==> src/rtl/vga_mixer_pkg.sv <==
// Shared constants and address-width helpers for the VGA layer mixer.
package vga_mixer_pkg;

  localparam int          H_ACTIVE_DEF = 640;
  localparam int          V_ACTIVE_DEF = 480;
  localparam int          BG_SHIFT_DEF = 0;
  localparam int          SPR_W_DEF    = 64;
  localparam int          SPR_H_DEF    = 64;
  localparam logic [11:0] KEY_DEF      = 12'hF0F;

  function automatic int bg_aw_f(int h_act, int v_act, int shift);
    return $clog2((h_act >> shift) * (v_act >> shift));
  endfunction

  function automatic int spr_aw_f(int w, int h);
    return $clog2(w * h);
  endfunction

  localparam int BG_AW  = bg_aw_f(H_ACTIVE_DEF, V_ACTIVE_DEF, BG_SHIFT_DEF);
  localparam int SPR_AW = spr_aw_f(SPR_W_DEF, SPR_H_DEF);

endpackage

==> src/rtl/vga_sprite_unit.sv <==
// One sprite layer: frame-boundary shadow registers, hit test and ROM address.
module vga_sprite_unit
  import vga_mixer_pkg::*;
#(
  parameter int SPR_W  = SPR_W_DEF,
  parameter int SPR_H  = SPR_H_DEF,
  parameter int ADDR_W = spr_aw_f(SPR_W, SPR_H)
) (
  input  logic              clk,
  input  logic              reset_n,
  input  logic              load_i,
  input  logic              en_i,
  input  logic [9:0]        x_i,
  input  logic [9:0]        y_i,
  input  logic [9:0]        h_i,
  input  logic [9:0]        v_i,
  output logic              hit_o,
  output logic [ADDR_W-1:0] addr_o
);

  logic [9:0]        x_q, y_q;
  logic              en_q;
  logic              hit_q, hit_d;
  logic [ADDR_W-1:0] addr_q, addr_d;
  logic [10:0]       h_ext, v_ext, x_ext, y_ext;
  logic              in_x, in_y;

  // 11-bit compares keep x+SPR_W from wrapping, so edge sprites clip cleanly
  assign h_ext = {1'b0, h_i};
  assign v_ext = {1'b0, v_i};
  assign x_ext = {1'b0, x_q};
  assign y_ext = {1'b0, y_q};

  always_comb begin
    in_x   = (h_ext >= x_ext) && (h_ext < x_ext + 11'(SPR_W));
    in_y   = (v_ext >= y_ext) && (v_ext < y_ext + 11'(SPR_H));
    hit_d  = en_q && in_x && in_y;
    addr_d = '0;
    if (hit_d)
      addr_d = ADDR_W'((32'(v_i) - 32'(y_q)) * 32'(SPR_W) + (32'(h_i) - 32'(x_q)));
  end

  always_ff @(posedge clk or negedge reset_n) begin
    if (!reset_n) begin
      x_q    <= '0;
      y_q    <= '0;
      en_q   <= 1'b0;
      hit_q  <= 1'b0;
      addr_q <= '0;
    end else begin
      if (load_i) begin
        x_q  <= x_i;
        y_q  <= y_i;
        en_q <= en_i;
      end
      hit_q  <= hit_d;
      addr_q <= addr_d;
    end
  end

  assign hit_o  = hit_q;
  assign addr_o = addr_q;

endmodule

==> src/rtl/vga_layer_mixer.sv <==
// Two-stage background + sprite compositor: stage 1 forms ROM addresses and
// hit flags, stage 2 picks the lowest-index opaque sprite over the background.
module vga_layer_mixer
  import vga_mixer_pkg::*;
#(
  parameter int                 COLOR_W  = 12,
  parameter int                 H_ACTIVE = H_ACTIVE_DEF,
  parameter int                 V_ACTIVE = V_ACTIVE_DEF,
  parameter int                 BG_SHIFT = BG_SHIFT_DEF,
  parameter int                 N_SPR    = 2,
  parameter int                 SPR_W    = SPR_W_DEF,
  parameter int                 SPR_H    = SPR_H_DEF,
  parameter logic [COLOR_W-1:0] KEY      = COLOR_W'(KEY_DEF)
) (
  input  logic                                           clk,
  input  logic                                           reset_n,
  input  logic                                           bright,
  input  logic [9:0]                                     hCount,
  input  logic [9:0]                                     vCount,
  input  logic [N_SPR*10-1:0]                            spr_x,
  input  logic [N_SPR*10-1:0]                            spr_y,
  input  logic [N_SPR-1:0]                               spr_en,
  output logic [bg_aw_f(H_ACTIVE, V_ACTIVE, BG_SHIFT)-1:0] bg_addr,
  input  logic [COLOR_W-1:0]                             bg_data,
  output logic [N_SPR*spr_aw_f(SPR_W, SPR_H)-1:0]        spr_addr,
  input  logic [N_SPR*COLOR_W-1:0]                       spr_data,
  output logic [COLOR_W-1:0]                             rgb,
  output logic                                           frame_tick
);

  localparam int BG_ADDR_W  = bg_aw_f(H_ACTIVE, V_ACTIVE, BG_SHIFT);
  localparam int SPR_ADDR_W = spr_aw_f(SPR_W, SPR_H);

  logic                 load_shadow;
  logic [BG_ADDR_W-1:0] bg_addr_q, bg_addr_d;
  logic                 bright_q;
  logic                 frame_tick_q;
  logic [N_SPR-1:0]     hit;
  logic [COLOR_W-1:0]   rgb_q, rgb_d;

  // Shadow load happens on the first blanking line so a whole frame sees one position set
  assign load_shadow = (hCount == 10'd0) && (vCount == 10'(V_ACTIVE));

  assign bg_addr_d = BG_ADDR_W'((32'(vCount) >> BG_SHIFT) * 32'(H_ACTIVE >> BG_SHIFT)
                                + (32'(hCount) >> BG_SHIFT));

  for (genvar g = 0; g < N_SPR; g++) begin : g_spr
    vga_sprite_unit #(
      .SPR_W  (SPR_W),
      .SPR_H  (SPR_H),
      .ADDR_W (SPR_ADDR_W)
    ) u_spr (
      .clk     (clk),
      .reset_n (reset_n),
      .load_i  (load_shadow),
      .en_i    (spr_en[g]),
      .x_i     (spr_x[g*10 +: 10]),
      .y_i     (spr_y[g*10 +: 10]),
      .h_i     (hCount),
      .v_i     (vCount),
      .hit_o   (hit[g]),
      .addr_o  (spr_addr[g*SPR_ADDR_W +: SPR_ADDR_W])
    );
  end

  // Walk from the highest index down so the lowest opaque index wins
  always_comb begin
    rgb_d = bg_data;
    for (int i = N_SPR - 1; i >= 0; i--) begin
      if (hit[i] && (spr_data[i*COLOR_W +: COLOR_W] != KEY))
        rgb_d = spr_data[i*COLOR_W +: COLOR_W];
    end
    if (!bright_q)
      rgb_d = '0;
  end

  always_ff @(posedge clk or negedge reset_n) begin
    if (!reset_n) begin
      bg_addr_q    <= '0;
      bright_q     <= 1'b0;
      frame_tick_q <= 1'b0;
      rgb_q        <= '0;
    end else begin
      bg_addr_q    <= bg_addr_d;
      bright_q     <= bright;
      frame_tick_q <= load_shadow;
      rgb_q        <= rgb_d;
    end
  end

  assign bg_addr    = bg_addr_q;
  assign rgb        = rgb_q;
  assign frame_tick = frame_tick_q;

endmodule

==> config.mk <==
export PLATFORM = ihp-sg13g2
export DESIGN_NAME = vga_layer_mixer
export DESIGN_NICKNAME = d
export VERILOG_FILES = /design/src/rtl/vga_mixer_pkg.sv /design/src/rtl/vga_sprite_unit.sv /design/src/rtl/vga_layer_mixer.sv
export SDC_FILE = /design/constraint.sdc
export NUM_CORES = 1
export LEC_CHECK = 0
export BUFFER_PORTS_ARGS = -buffer_cell sg13g2_buf_2
export CAP_MARGIN = 20
export CORE_MARGIN = 30
export CORE_UTILIZATION = 45
export CTS_BUF_LIST = sg13g2_buf_4
export DETAILED_ROUTE_END_ITERATION = 6
export PLACE_DENSITY_LB_ADDON = 0.3
export SLEW_MARGIN = 20
export SYNTH_ARGS = -nofsm -noshare
export SYNTH_HDL_FRONTEND = slang
export SYNTH_HIERARCHICAL = 1
export SYNTH_SLANG_ARGS = --single-unit
==> constraint.sdc <==
create_clock -name clk -period 3 [get_ports clk]
set_input_delay 0.75 -clock clk [delete_from_list [all_inputs] [get_ports clk]]
set_output_delay 0.75 -clock clk [all_outputs]
set_load 0.005 [all_outputs]
==> results.cfg, run 1 <==
[clock_tree]
clock_sinks = 101
cts_tree = built
cts_max_level = 4
cts_made_buffers = 17
clk_pin_slew_ns = 0.05
cts_resized = 0
post-cts-setup-buffers = 0
clk_path_buf_depth = 2
postCtsHoldBufs = 0
cts_root_buf = buf_4
clk_latency_ns = 0.32

[critical_path]
critPathRequiredTime_ns = 3.19
worstSetupPathType = primary input to flip-flop
critical-path-top-delay-family = simple AND/OR/NAND/NOR gates
crit_slowest_cell = nand3_1
worstPathCellList = buf_2, nand2b_2, a221oi_1, or4_2, and4_2, o21ai_1, o21ai_1, a21o_1, o21ai_1, nand3_1, nand3_1, buf_4, nor2_2
endpoint_kind = flip-flop
crit_top_cell = o21ai_1
critPathBufInv = 2
critPathMaxStageDelay_ns = 0.27
reg2reg_from = g_spr[0].u_spr/x_q[0]$_DFFE_PN0P_
crit_path_start = hCount[0]
cp.arrival_ns = 2.69
cp-start-kind = primary input
crit_fanout = 8

[synthesis]
ys_ff_latch = 101
yosysUniqueCellTypes = 37
synth_flop_cell = dfrbpq_1
synth_nets = 973
yosysTopAreaCell = dfrbpq_1
synth_area_leaders = dfrbpq_1 (39%), o21ai_1 (7.9%), xnor2_1 (6.5%), mux2_1 (5.1%), a21oi_1 (4.0%)
syn_area_per_cell_um2 = 14.7
ys_warn_count = 5
synth-seq-area-share = 0.386
syn_area_um2 = 12800
synth_cells = 872
yosys.area.top_type_share = 0.386

[place]
dpl.cell_count = 1078
dp_hpwl_um = 25100
portBuffers = 156
dpl-instance-area_um2 = 14500
gp_congestion = 0.581

[timing]
timing.hold.ws_ns = 0.324
slew_headroom = 0.843
skew_ns = 0.0212
slew_viol_final = 0
fin_tns_setup_ns = 0
finalCritPeriodShare = 0.834
rsz0062_at_grt = no
fmax_mhz = 400
worst_pin_slew_ns = 0.395
fin_crit_ns = 2.50
drv_fanout = 1
finalHoldViolations = 0
final-setup-viol-count = 0

[global_route]
grt-ovfl-total = 0
grt_pass1_wl_um = 45100
grt_max_degree = 17
grt_antenna_before_repair = 0
grt_pass1_vias = 6774
grt_usage = 0.0757

[run_status]
violations = max-fanout violations
status = finished, violations left

[floorplanning]
fp.dieH_um = 229
design.die.area_um2 = 52300
taps = 0
die_x_um = 229
start_util = 0.457
ios = 157
core-area_um2 = 28000
fp-row-count = 44

[power_and_ir_drop]
ir_worst_vdd_uv = 2020
power_density_nw_per_um2 = 187
power.leakage_nw = 885

[final_layout]
fin_area_um2 = 14900
layout_common_cells = buf_2 (158), o21ai_1 (112), dfrbpq_1 (101)
nets = 1198
final_common_cell = buf_2
register_area_um2 = 4950
multi_input_area_um2 = 7350
area_delta_synth_final_pct = 15.9
drive_gt1_frac = 0.187
diodes = 0
finalNonFillerCells = 1106
n_fill_cell = 1683

[detailed_routing]
wl_per_cell_um = 27.5
viasPerCell = 6.20
drtIter0Drc = 367
routed_wl_um = 30400
dr.pass1.iters = 4
via_count = 6853
ant_nets = 0
drcViolationCount = 0

[min_path]
hp-class = flip-flop to flip-flop
hold_start = g_spr[0].u_spr/en_q$_DFFE_PN0P_

[job]
max_cap_violations = 0
[power by group]
| group | internal (mW) | total (mW) | switching, mW |
|---|---|---|---|
| registers | 1.82 | 1.83 | 0.00795 |
| clock network | 0.219 | 0.536 | 0.316 |
| logic | 0.186 | 0.414 | 0.228 |
| total | 2.23 | 2.78 | 0.552 |
[worst register-to-register path: stages, from the launching register on]
cell,delay (ns)
dfrbpq_1,0.24
nand2b_2,0.10
a221oi_1,0.21
or4_2,0.17
and4_2,0.21
o21ai_1,0.18
o21ai_1,0.14
a21o_1,0.14
o21ai_1,0.07
nand3_1,0.06
nand3_1,0.27
buf_4,0.19
nor2_2,0.06
[synthesized netlist by cell type, drive strengths merged (27+ instances only)]
cell / n
xor2: 30
a21oi: 58
nor2b: 40
xnor2: 57
nand2b: 44
dfrbpq: 101
nand2: 61
nor2: 74
mux2: 36
buf: 27
and2: 29
inv: 48
nand3: 27
o21ai: 112
[cells by family after synthesis]
family / after synthesis / synth area share
DFF: 101 / 0.386
xor gates and xnor gates: 87 / 0.0986
buffers and inverters: 75 / 0.0402
and+or+nand+nor: 356 / 0.255
AOI/OAI and AO/OA: 217 / 0.169
muxes: 36 / 0.0510
[metal layers]
layer,global-route usage,up-vias,share of wire,wire length [um]
Metal5,0,-,0.00079,24
Metal4,0.00143,3,0.029,873
Metal3,0.121,161,0.44,13500
Metal2,0.188,3115,0.53,16000
Metal1,-,3574,-,-
[worst paths after layout]
check                      cells after the start                                  to  slack, ns
hold / removal                                 1     g_spr[0].u_spr/en_q$_DFFE_PN0P_       0.32
setup reg to reg                              12  g_spr[0].u_spr/addr_o[4]$_DFF_PN0_       0.84
setup / recovery                              13  g_spr[0].u_spr/addr_o[4]$_DFF_PN0_       0.50
max in group asynchronous                      4     g_spr[0].u_spr/en_q$_DFFE_PN0P_       1.57
hold reg to reg                                1     g_spr[0].u_spr/en_q$_DFFE_PN0P_       0.32
min in group asynchronous                      1   g_spr[1].u_spr/x_q[9]$_DFFE_PN0P_       0.69
[flip-flops by register name (all words and copies together) (netlist names)]
register and cells:
rgb 12, g_spr.u_spr/addr_o 24, g_spr.u_spr/x_q 20, frame_tick 1, g_spr.u_spr/y_q 20, bg_addr 19, g_spr.u_spr/hit_o 2, g_spr.u_spr/en_q 2
bright_q 1
[metrics by stage]
stage	power, mW	setup slack (ns)	utilization
3_3_place_gp	2.27	0.254	0.519
2_1_floorplan	2.09	0.671	-
5_1_grt	2.89	0.425	0.530
4_1_cts	2.80	0.519	0.530
6_report	2.78	0.498	0.530
3_5_place_dp	2.27	0.193	0.519
[layout make-up]
cell class / instances / area share
multi-input combinational: 696 / 0.495
clock inverter: 11 / 0.00403
clock buffer: 17 / 0.0166
sequential: 101 / 0.333
timing repair buffer: 233 / 0.134
inverter: 48 / 0.0176
No activity file was read; power rests on OpenSTA's default activity.
==> run 2, diff against run 1 <==
ABC_AREA = 1   (was unset)
clock period = 2.2 ns   (was 3 ns; I/O delays follow)
==> run 2 against run 1 <==
The flow still finishes with violations (max-fanout violations). Global-route usage is 0.50 points lower. Register-to-register slack worse by 0.43 ns. Worst setup slack got worse by 0.22 ns. Sequential power is 35% higher. Core utilization up 1.1 points. Wire length shrank 18%. Synthesized area down 15%. Synthesized cell count fell by 11%. Clock skew fell by 0.0099 ns. Critical path type unchanged. Critical endpoint is now g_spr[1].u_spr/addr_o[11]$_DFF_PN0_. Largest cell class unchanged.
==> results.cfg, run 2 <==
[timing]
final-setup-viol-count = 0
drv_fanout = 1
fin_tns_setup_ns = 0
slew_headroom = 0.912
finalCritPeriodShare = 0.874
fin_crit_ns = 1.92
skew_ns = 0.0113
worst_pin_slew_ns = 0.222
fmax_mhz = 520
rsz0062_at_grt = no
slew_viol_final = 0
finalHoldViolations = 0

[detailed_routing]
drcViolationCount = 0
wl_per_cell_um = 24.9
routed_wl_um = 25000
drtIter0Drc = 197
ant_nets = 0
via_count = 5447
dr.pass1.iters = 4
viasPerCell = 5.43

[floorplanning]
start_util = 0.454
core-area_um2 = 24000
design.die.area_um2 = 46500
taps = 0
fp.dieH_um = 216
ios = 157
die_x_um = 216
fp-row-count = 41

[place]
gp_congestion = 0.620
dpl-instance-area_um2 = 12700
portBuffers = 156
dpl.cell_count = 975
dp_hpwl_um = 21000

[critical_path]
crit_slowest_cell = xor2_1
critical-path-top-delay-family = simple AND/OR/NAND/NOR gates
worstSetupPathType = primary input to flip-flop
reg2reg_depth = 19
critPathRequiredTime_ns = 2.38
crit_fanout = 4
timing.rr.end = g_spr[1].u_spr/addr_o[11]$_DFF_PN0_
reg2reg_from = g_spr[1].u_spr/x_q[1]$_DFFE_PN0P_
critPathBufInv = 2
endpoint_kind = flip-flop
cp.arrival_ns = 2.10
cp-start-kind = primary input
critPathMaxStageDelay_ns = 0.12
crit_top_cell = nand2_2
worstPathCellList = buf_2, inv_4, nand2_2, a21oi_2, nand2_2, nand3_1, nand3_1, nand3_1, nand2_2, nand2_2, nand2_2, nand2_1, nand3_1, nand2_1, xor2_1, nand2_1, nand2_2, nand3_1, nor2b_1, nor2_1, nor2b_1
r2r_setup_slack_ns = 0.41

[clock_tree]
clk_latency_ns = 0.30
cts_resized = 0
post-cts-setup-buffers = 0
clock_sinks = 101
cts_tree = built
cts_root_buf = buf_4
postCtsHoldBufs = 0
clk_pin_slew_ns = 0.06
clk_path_buf_depth = 2
cts_max_level = 4
cts_made_buffers = 17

[global_route]
grt_usage = 0.0707
grt_max_degree = 17
grt_antenna_before_repair = 0
grt_pass1_wl_um = 36700
grt-ovfl-total = 0
grt_pass1_vias = 5572

[synthesis]
netlist_top_cells_count = nand2_1 (148), inv_1 (102), dfrbpq_1 (101)
syn_area_um2 = 10900
yosysTopAreaCell = dfrbpq_1
synth_cells = 772
yosys.area.top_type_share = 0.453
syn_area_per_cell_um2 = 14.1
synth_area_leaders = dfrbpq_1 (45%), nand2_1 (9.8%), xnor2_1 (6.7%), o21ai_1 (5.8%), inv_1 (5.1%)
ys_warn_count = 5
synth-seq-area-share = 0.453
synth_most_common_cell = nand2_1
synth_flop_cell = dfrbpq_1
ys_ff_latch = 101
yosysUniqueCellTypes = 31
synth_nets = 873

[final_layout]
drive_gt1_frac = 0.224
diodes = 0
nets = 1095
n_fill_cell = 1437
layout_common_cells = buf_2 (163), nand2_1 (148), inv_1 (113)
area_delta_synth_final_pct = 19.1
fin_area_um2 = 13000
largest_register_ffs = 24
final_common_cell = buf_2
finalNonFillerCells = 1003
final_core_util = 0.541

[power_and_ir_drop]
power.leakage_nw = 745
power_density_nw_per_um2 = 282
ir_worst_vdd_uv = 4180

[job]
max_cap_violations = 0

[min_path]
holdPathEnd = g_spr[1].u_spr/en_q$_DFFE_PN0P_
hold_depth = 2
hp-class = flip-flop to flip-flop
hold_start = g_spr[1].u_spr/en_q$_DFFE_PN0P_

[run_status]
violations = max-fanout violations
status = finished, violations left
run 2: worst max path at each step:
| stage | from | end | slack (ns) | depth (start not counted) |
|---|---|---|---|---|
| 3_5_place_dp | hCount[0] | g_spr[1].u_spr/addr_o[11]$_DFF_PN0_ | -0.009 | 21 |
| 3_3_place_gp | hCount[0] | g_spr[0].u_spr/addr_o[11]$_DFF_PN0_ | 0.05 | 21 |
| 5_1_grt | hCount[0] | g_spr[1].u_spr/addr_o[11]$_DFF_PN0_ | 0.12 | 21 |
| 2_1_floorplan | hCount[1] | g_spr[0].u_spr/addr_o[11]$_DFF_PN0_ | 0.31 | 20 |
| 6_report | hCount[0] | g_spr[1].u_spr/addr_o[11]$_DFF_PN0_ | 0.28 | 21 |
| 4_1_cts | hCount[0] | g_spr[1].u_spr/addr_o[11]$_DFF_PN0_ | 0.30 | 21 |
run 2: where the power goes:
part	internal (mW)	switching (mW)
logic	0.214	0.254
registers	2.45	0.0139
clock network	0.299	0.434
total	2.96	0.702
run 2: cell families after synthesis:
| family | Yosys count | share of synthesized area |
|---|---|---|
| and+or+nand+nor | 341 | 0.259 |
| AOI/OAI and AO/OA | 132 | 0.118 |
| buffers and inverters | 121 | 0.0655 |
| DFF | 101 | 0.453 |
| xor gates and xnor gates | 71 | 0.0944 |
| muxes | 6 | 0.00998 |
run 2: worst register-to-register path: cells and delay by family (launching register included):
kind,cells,stage delay [ns]
AND/OR/NAND/NOR,17,1.23
AO/OA/AOI/OAI,1,0.10
flip-flops,1,0.23
XOR/XNOR,1,0.12
run 2: layout make-up:
cell class / count / area [um^2] / share of cell area
Multi-Input combinational cell: 550 / 5250 / 0.404
Sequential cell: 101 / 4950 / 0.381
Timing Repair Buffer: 217 / 1890 / 0.146
Inverter: 107 / 599 / 0.0461
Clock buffer: 17 / 247 / 0.0190
Clock inverter: 11 / 59.9 / 0.00461
run 2: metrics by stage:
step / setup WS, ns / power (mW) / hold WS (ns)
CTS: 0.304 / 3.70 / 0.306
detailed placement: -0.00921 / 2.97 / 0.289
finish: 0.277 / 3.67 / 0.305
global placement: 0.0536 / 2.97 / 0.287
floorplan: 0.311 / 2.74 / 0.272
global route: 0.122 / 3.81 / 0.285
run 2: metal layers:
layer   wire (um)  up-vias  GRT usage
Metal1          -     2986          -
Metal4        346        0          0
Metal2      12900     2382      0.167
Metal3      11700       79      0.120
Metal5          0        -          0
==> run 3, diff against run 2 <==
CELL_PAD_IN_SITES_DETAIL_PLACEMENT = 1   (was unset)
CELL_PAD_IN_SITES_GLOBAL_PLACEMENT = 1   (was unset)
CORE_UTILIZATION = 39   (was 45)
MAX_ROUTING_LAYER = Metal4   (was unset)
==> run 3 against run 2 <==
The flow still finishes with violations (max-fanout violations). Sequential share of layout area about the same. Combinational power up 2%. Critical path depth unchanged. Total power down 0.27%. Cell count up 0.20%. Non-clock buffer count up 2. Clock power down 2%. Register-to-register slack worse by 0.02 ns. Sequential power about the same. Wire length up 9.7%. Via count up 1.2%.
==> results.cfg, run 3 (synthesis gave the netlist of run 2 again) <==
[floorplanning]
die_x_um = 227
taps = 0
core-area_um2 = 27800
design.die.area_um2 = 51700
fp-row-count = 44
ios = 157
fp.dieH_um = 227
start_util = 0.393

[final_layout]
fin_area_um2 = 13000
diodes = 0
layout_common_cells = buf_2 (165), nand2_1 (148), inv_1 (113)
final_common_cell = buf_2
finalNonFillerCells = 1005
nets = 1097
drive_gt1_frac = 0.223
area_delta_synth_final_pct = 19.1
largest_register_ffs = 24

[clock_tree]
clk_path_buf_depth = 2
cts_made_buffers = 17
cts_resized = 0
postCtsHoldBufs = 0
clk_pin_slew_ns = 0.05
clock_sinks = 101
cts_max_level = 4
cts_root_buf = buf_4
post-cts-setup-buffers = 0
cts_tree = built
clk_latency_ns = 0.31

[job]
max_cap_violations = 0

[critical_path]
cp.arrival_ns = 2.15
critPathRequiredTime_ns = 2.38
crit_fanout = 4
endpoint_kind = flip-flop
worstSetupPathType = primary input to flip-flop
cp-start-kind = primary input

[power_and_ir_drop]
internal-power_mw = 2.96
power.leakage_nw = 882
power.share.sequential = 0.674
comb_power_share = 0.130
power.share.clock = 0.196
p_sw_uw = 692
ir_worst_vdd_uv = 5660
switching_share = 0.189
power.total_mw = 3.66
power_density_nw_per_um2 = 282

[run_status]
status = finished, violations left
violations = max-fanout violations

[global_route]
grt-ovfl-total = 0
grt_pass1_wl_um = 41400
grt_pass1_vias = 6046
grt_usage = 0.0980
grt_antenna_before_repair = 0
grt_max_degree = 17

[timing]
drv_fanout = 1
fin_crit_ns = 1.96
finalHoldViolations = 0
slew_headroom = 0.899
finalCritPeriodShare = 0.892
slew_viol_final = 0
skew_ns = 0.00881
rsz0062_at_grt = no
fmax_mhz = 510
worst_pin_slew_ns = 0.254
final-setup-viol-count = 0

[place]
portBuffers = 156
dpl-instance-area_um2 = 12700
dpl.cell_count = 977
gp_congestion = 0.753
dp_hpwl_um = 23400

[detailed_routing]
drcViolationCount = 0
routed_wl_um = 27400
wl_per_cell_um = 27.3
viasPerCell = 5.48
dr.pass1.iters = 4
via_count = 5511
drtIter0Drc = 198
ant_nets = 0

[min_path]
hp-class = flip-flop to flip-flop
[run 3: changes by cell type in the layout (fill, tap and decap cells not counted), sizes merged]
cell / before / now
buf: 234 / 236
[run 3: metal layers]
| metal | global-route usage | vias up | wire length, um |
|---|---|---|---|
| Metal5 | - | - | 0 |
| Metal4 | 0 | 0 | 98 |
| Metal3 | 0.122 | 31 | 13300 |
| Metal2 | 0.165 | 2475 | 14000 |
| Metal1 | - | 3005 | - |
[run 3: worst max-delay path, stage by stage]
cell	delay [ns]
buf_2	0.10
inv_4	0.03
nand2_2	0.07
a21oi_2	0.09
nand2_2	0.06
nand3_1	0.08
nand3_1	0.11
nand3_1	0.09
nand2_2	0.08
nand2_2	0.06
nand2_2	0.05
nand2_1	0.04
nand3_1	0.11
nand2_1	0.07
xor2_1	0.12
nand2_1	0.10
nand2_2	0.06
nand3_1	0.10
nor2b_1	0.08
nor2_1	0.05
nor2b_1	0.05
[run 3: worst paths after layout]
kind,startpoint,to,slack (ns),depth (start not counted)
worst max-delay path,hCount[0],g_spr[0].u_spr/addr_o[11]$_DFF_PN0_,0.24,21
worst min-delay path,g_spr[1].u_spr/en_q$_DFFE_PN0P_,g_spr[1].u_spr/en_q$_DFFE_PN0P_,0.31,2
worst max register to register,g_spr[1].u_spr/y_q[1]$_DFFE_PN0P_,g_spr[1].u_spr/addr_o[0]$_DFF_PN0_,0.39,19
worst min register to register,g_spr[1].u_spr/en_q$_DFFE_PN0P_,g_spr[1].u_spr/en_q$_DFFE_PN0P_,0.31,2
max in group asynchronous,reset_n,g_spr[0].u_spr/hit_o$_DFF_PN0_,1.11,3
min in group asynchronous,reset_n,bg_addr[7]$_DFF_PN0_,0.49,1
[run 3: layout make-up]
cell class              instances  area, um^2
clock buffers                  17         247
clock inverters                11        59.9
fillers                      2080       14800
inverters                     107         599
multi-input cells             550        5250
flip-flops and latches        101        4950
repair buffers                219        1890
[run 3: power by group through the flow]
stage	logic (mW)	clock network, mW	registers [mW]
global route	0.535	0.816	2.47
floorplan	0.234	0	2.50
finish	0.476	0.715	2.47
global placement	0.474	0	2.50
detailed placement	0.483	0	2.50
CTS	0.486	0.751	2.47
[run 3: stage by stage]
stage | worst slack, ns | setup TNS (ns) | hold WS [ns] | util
after global placement | 0.0164 | 0 | 0.296 | 0.457
final | 0.239 | 0 | 0.315 | 0.468
after global routing | 0.0171 | 0 | 0.271 | 0.468
after detailed placement | -0.0578 | -0.428 | 0.303 | 0.457
after floorplan | 0.311 | 0 | 0.272 | -
after CTS | 0.257 | 0 | 0.305 | 0.468
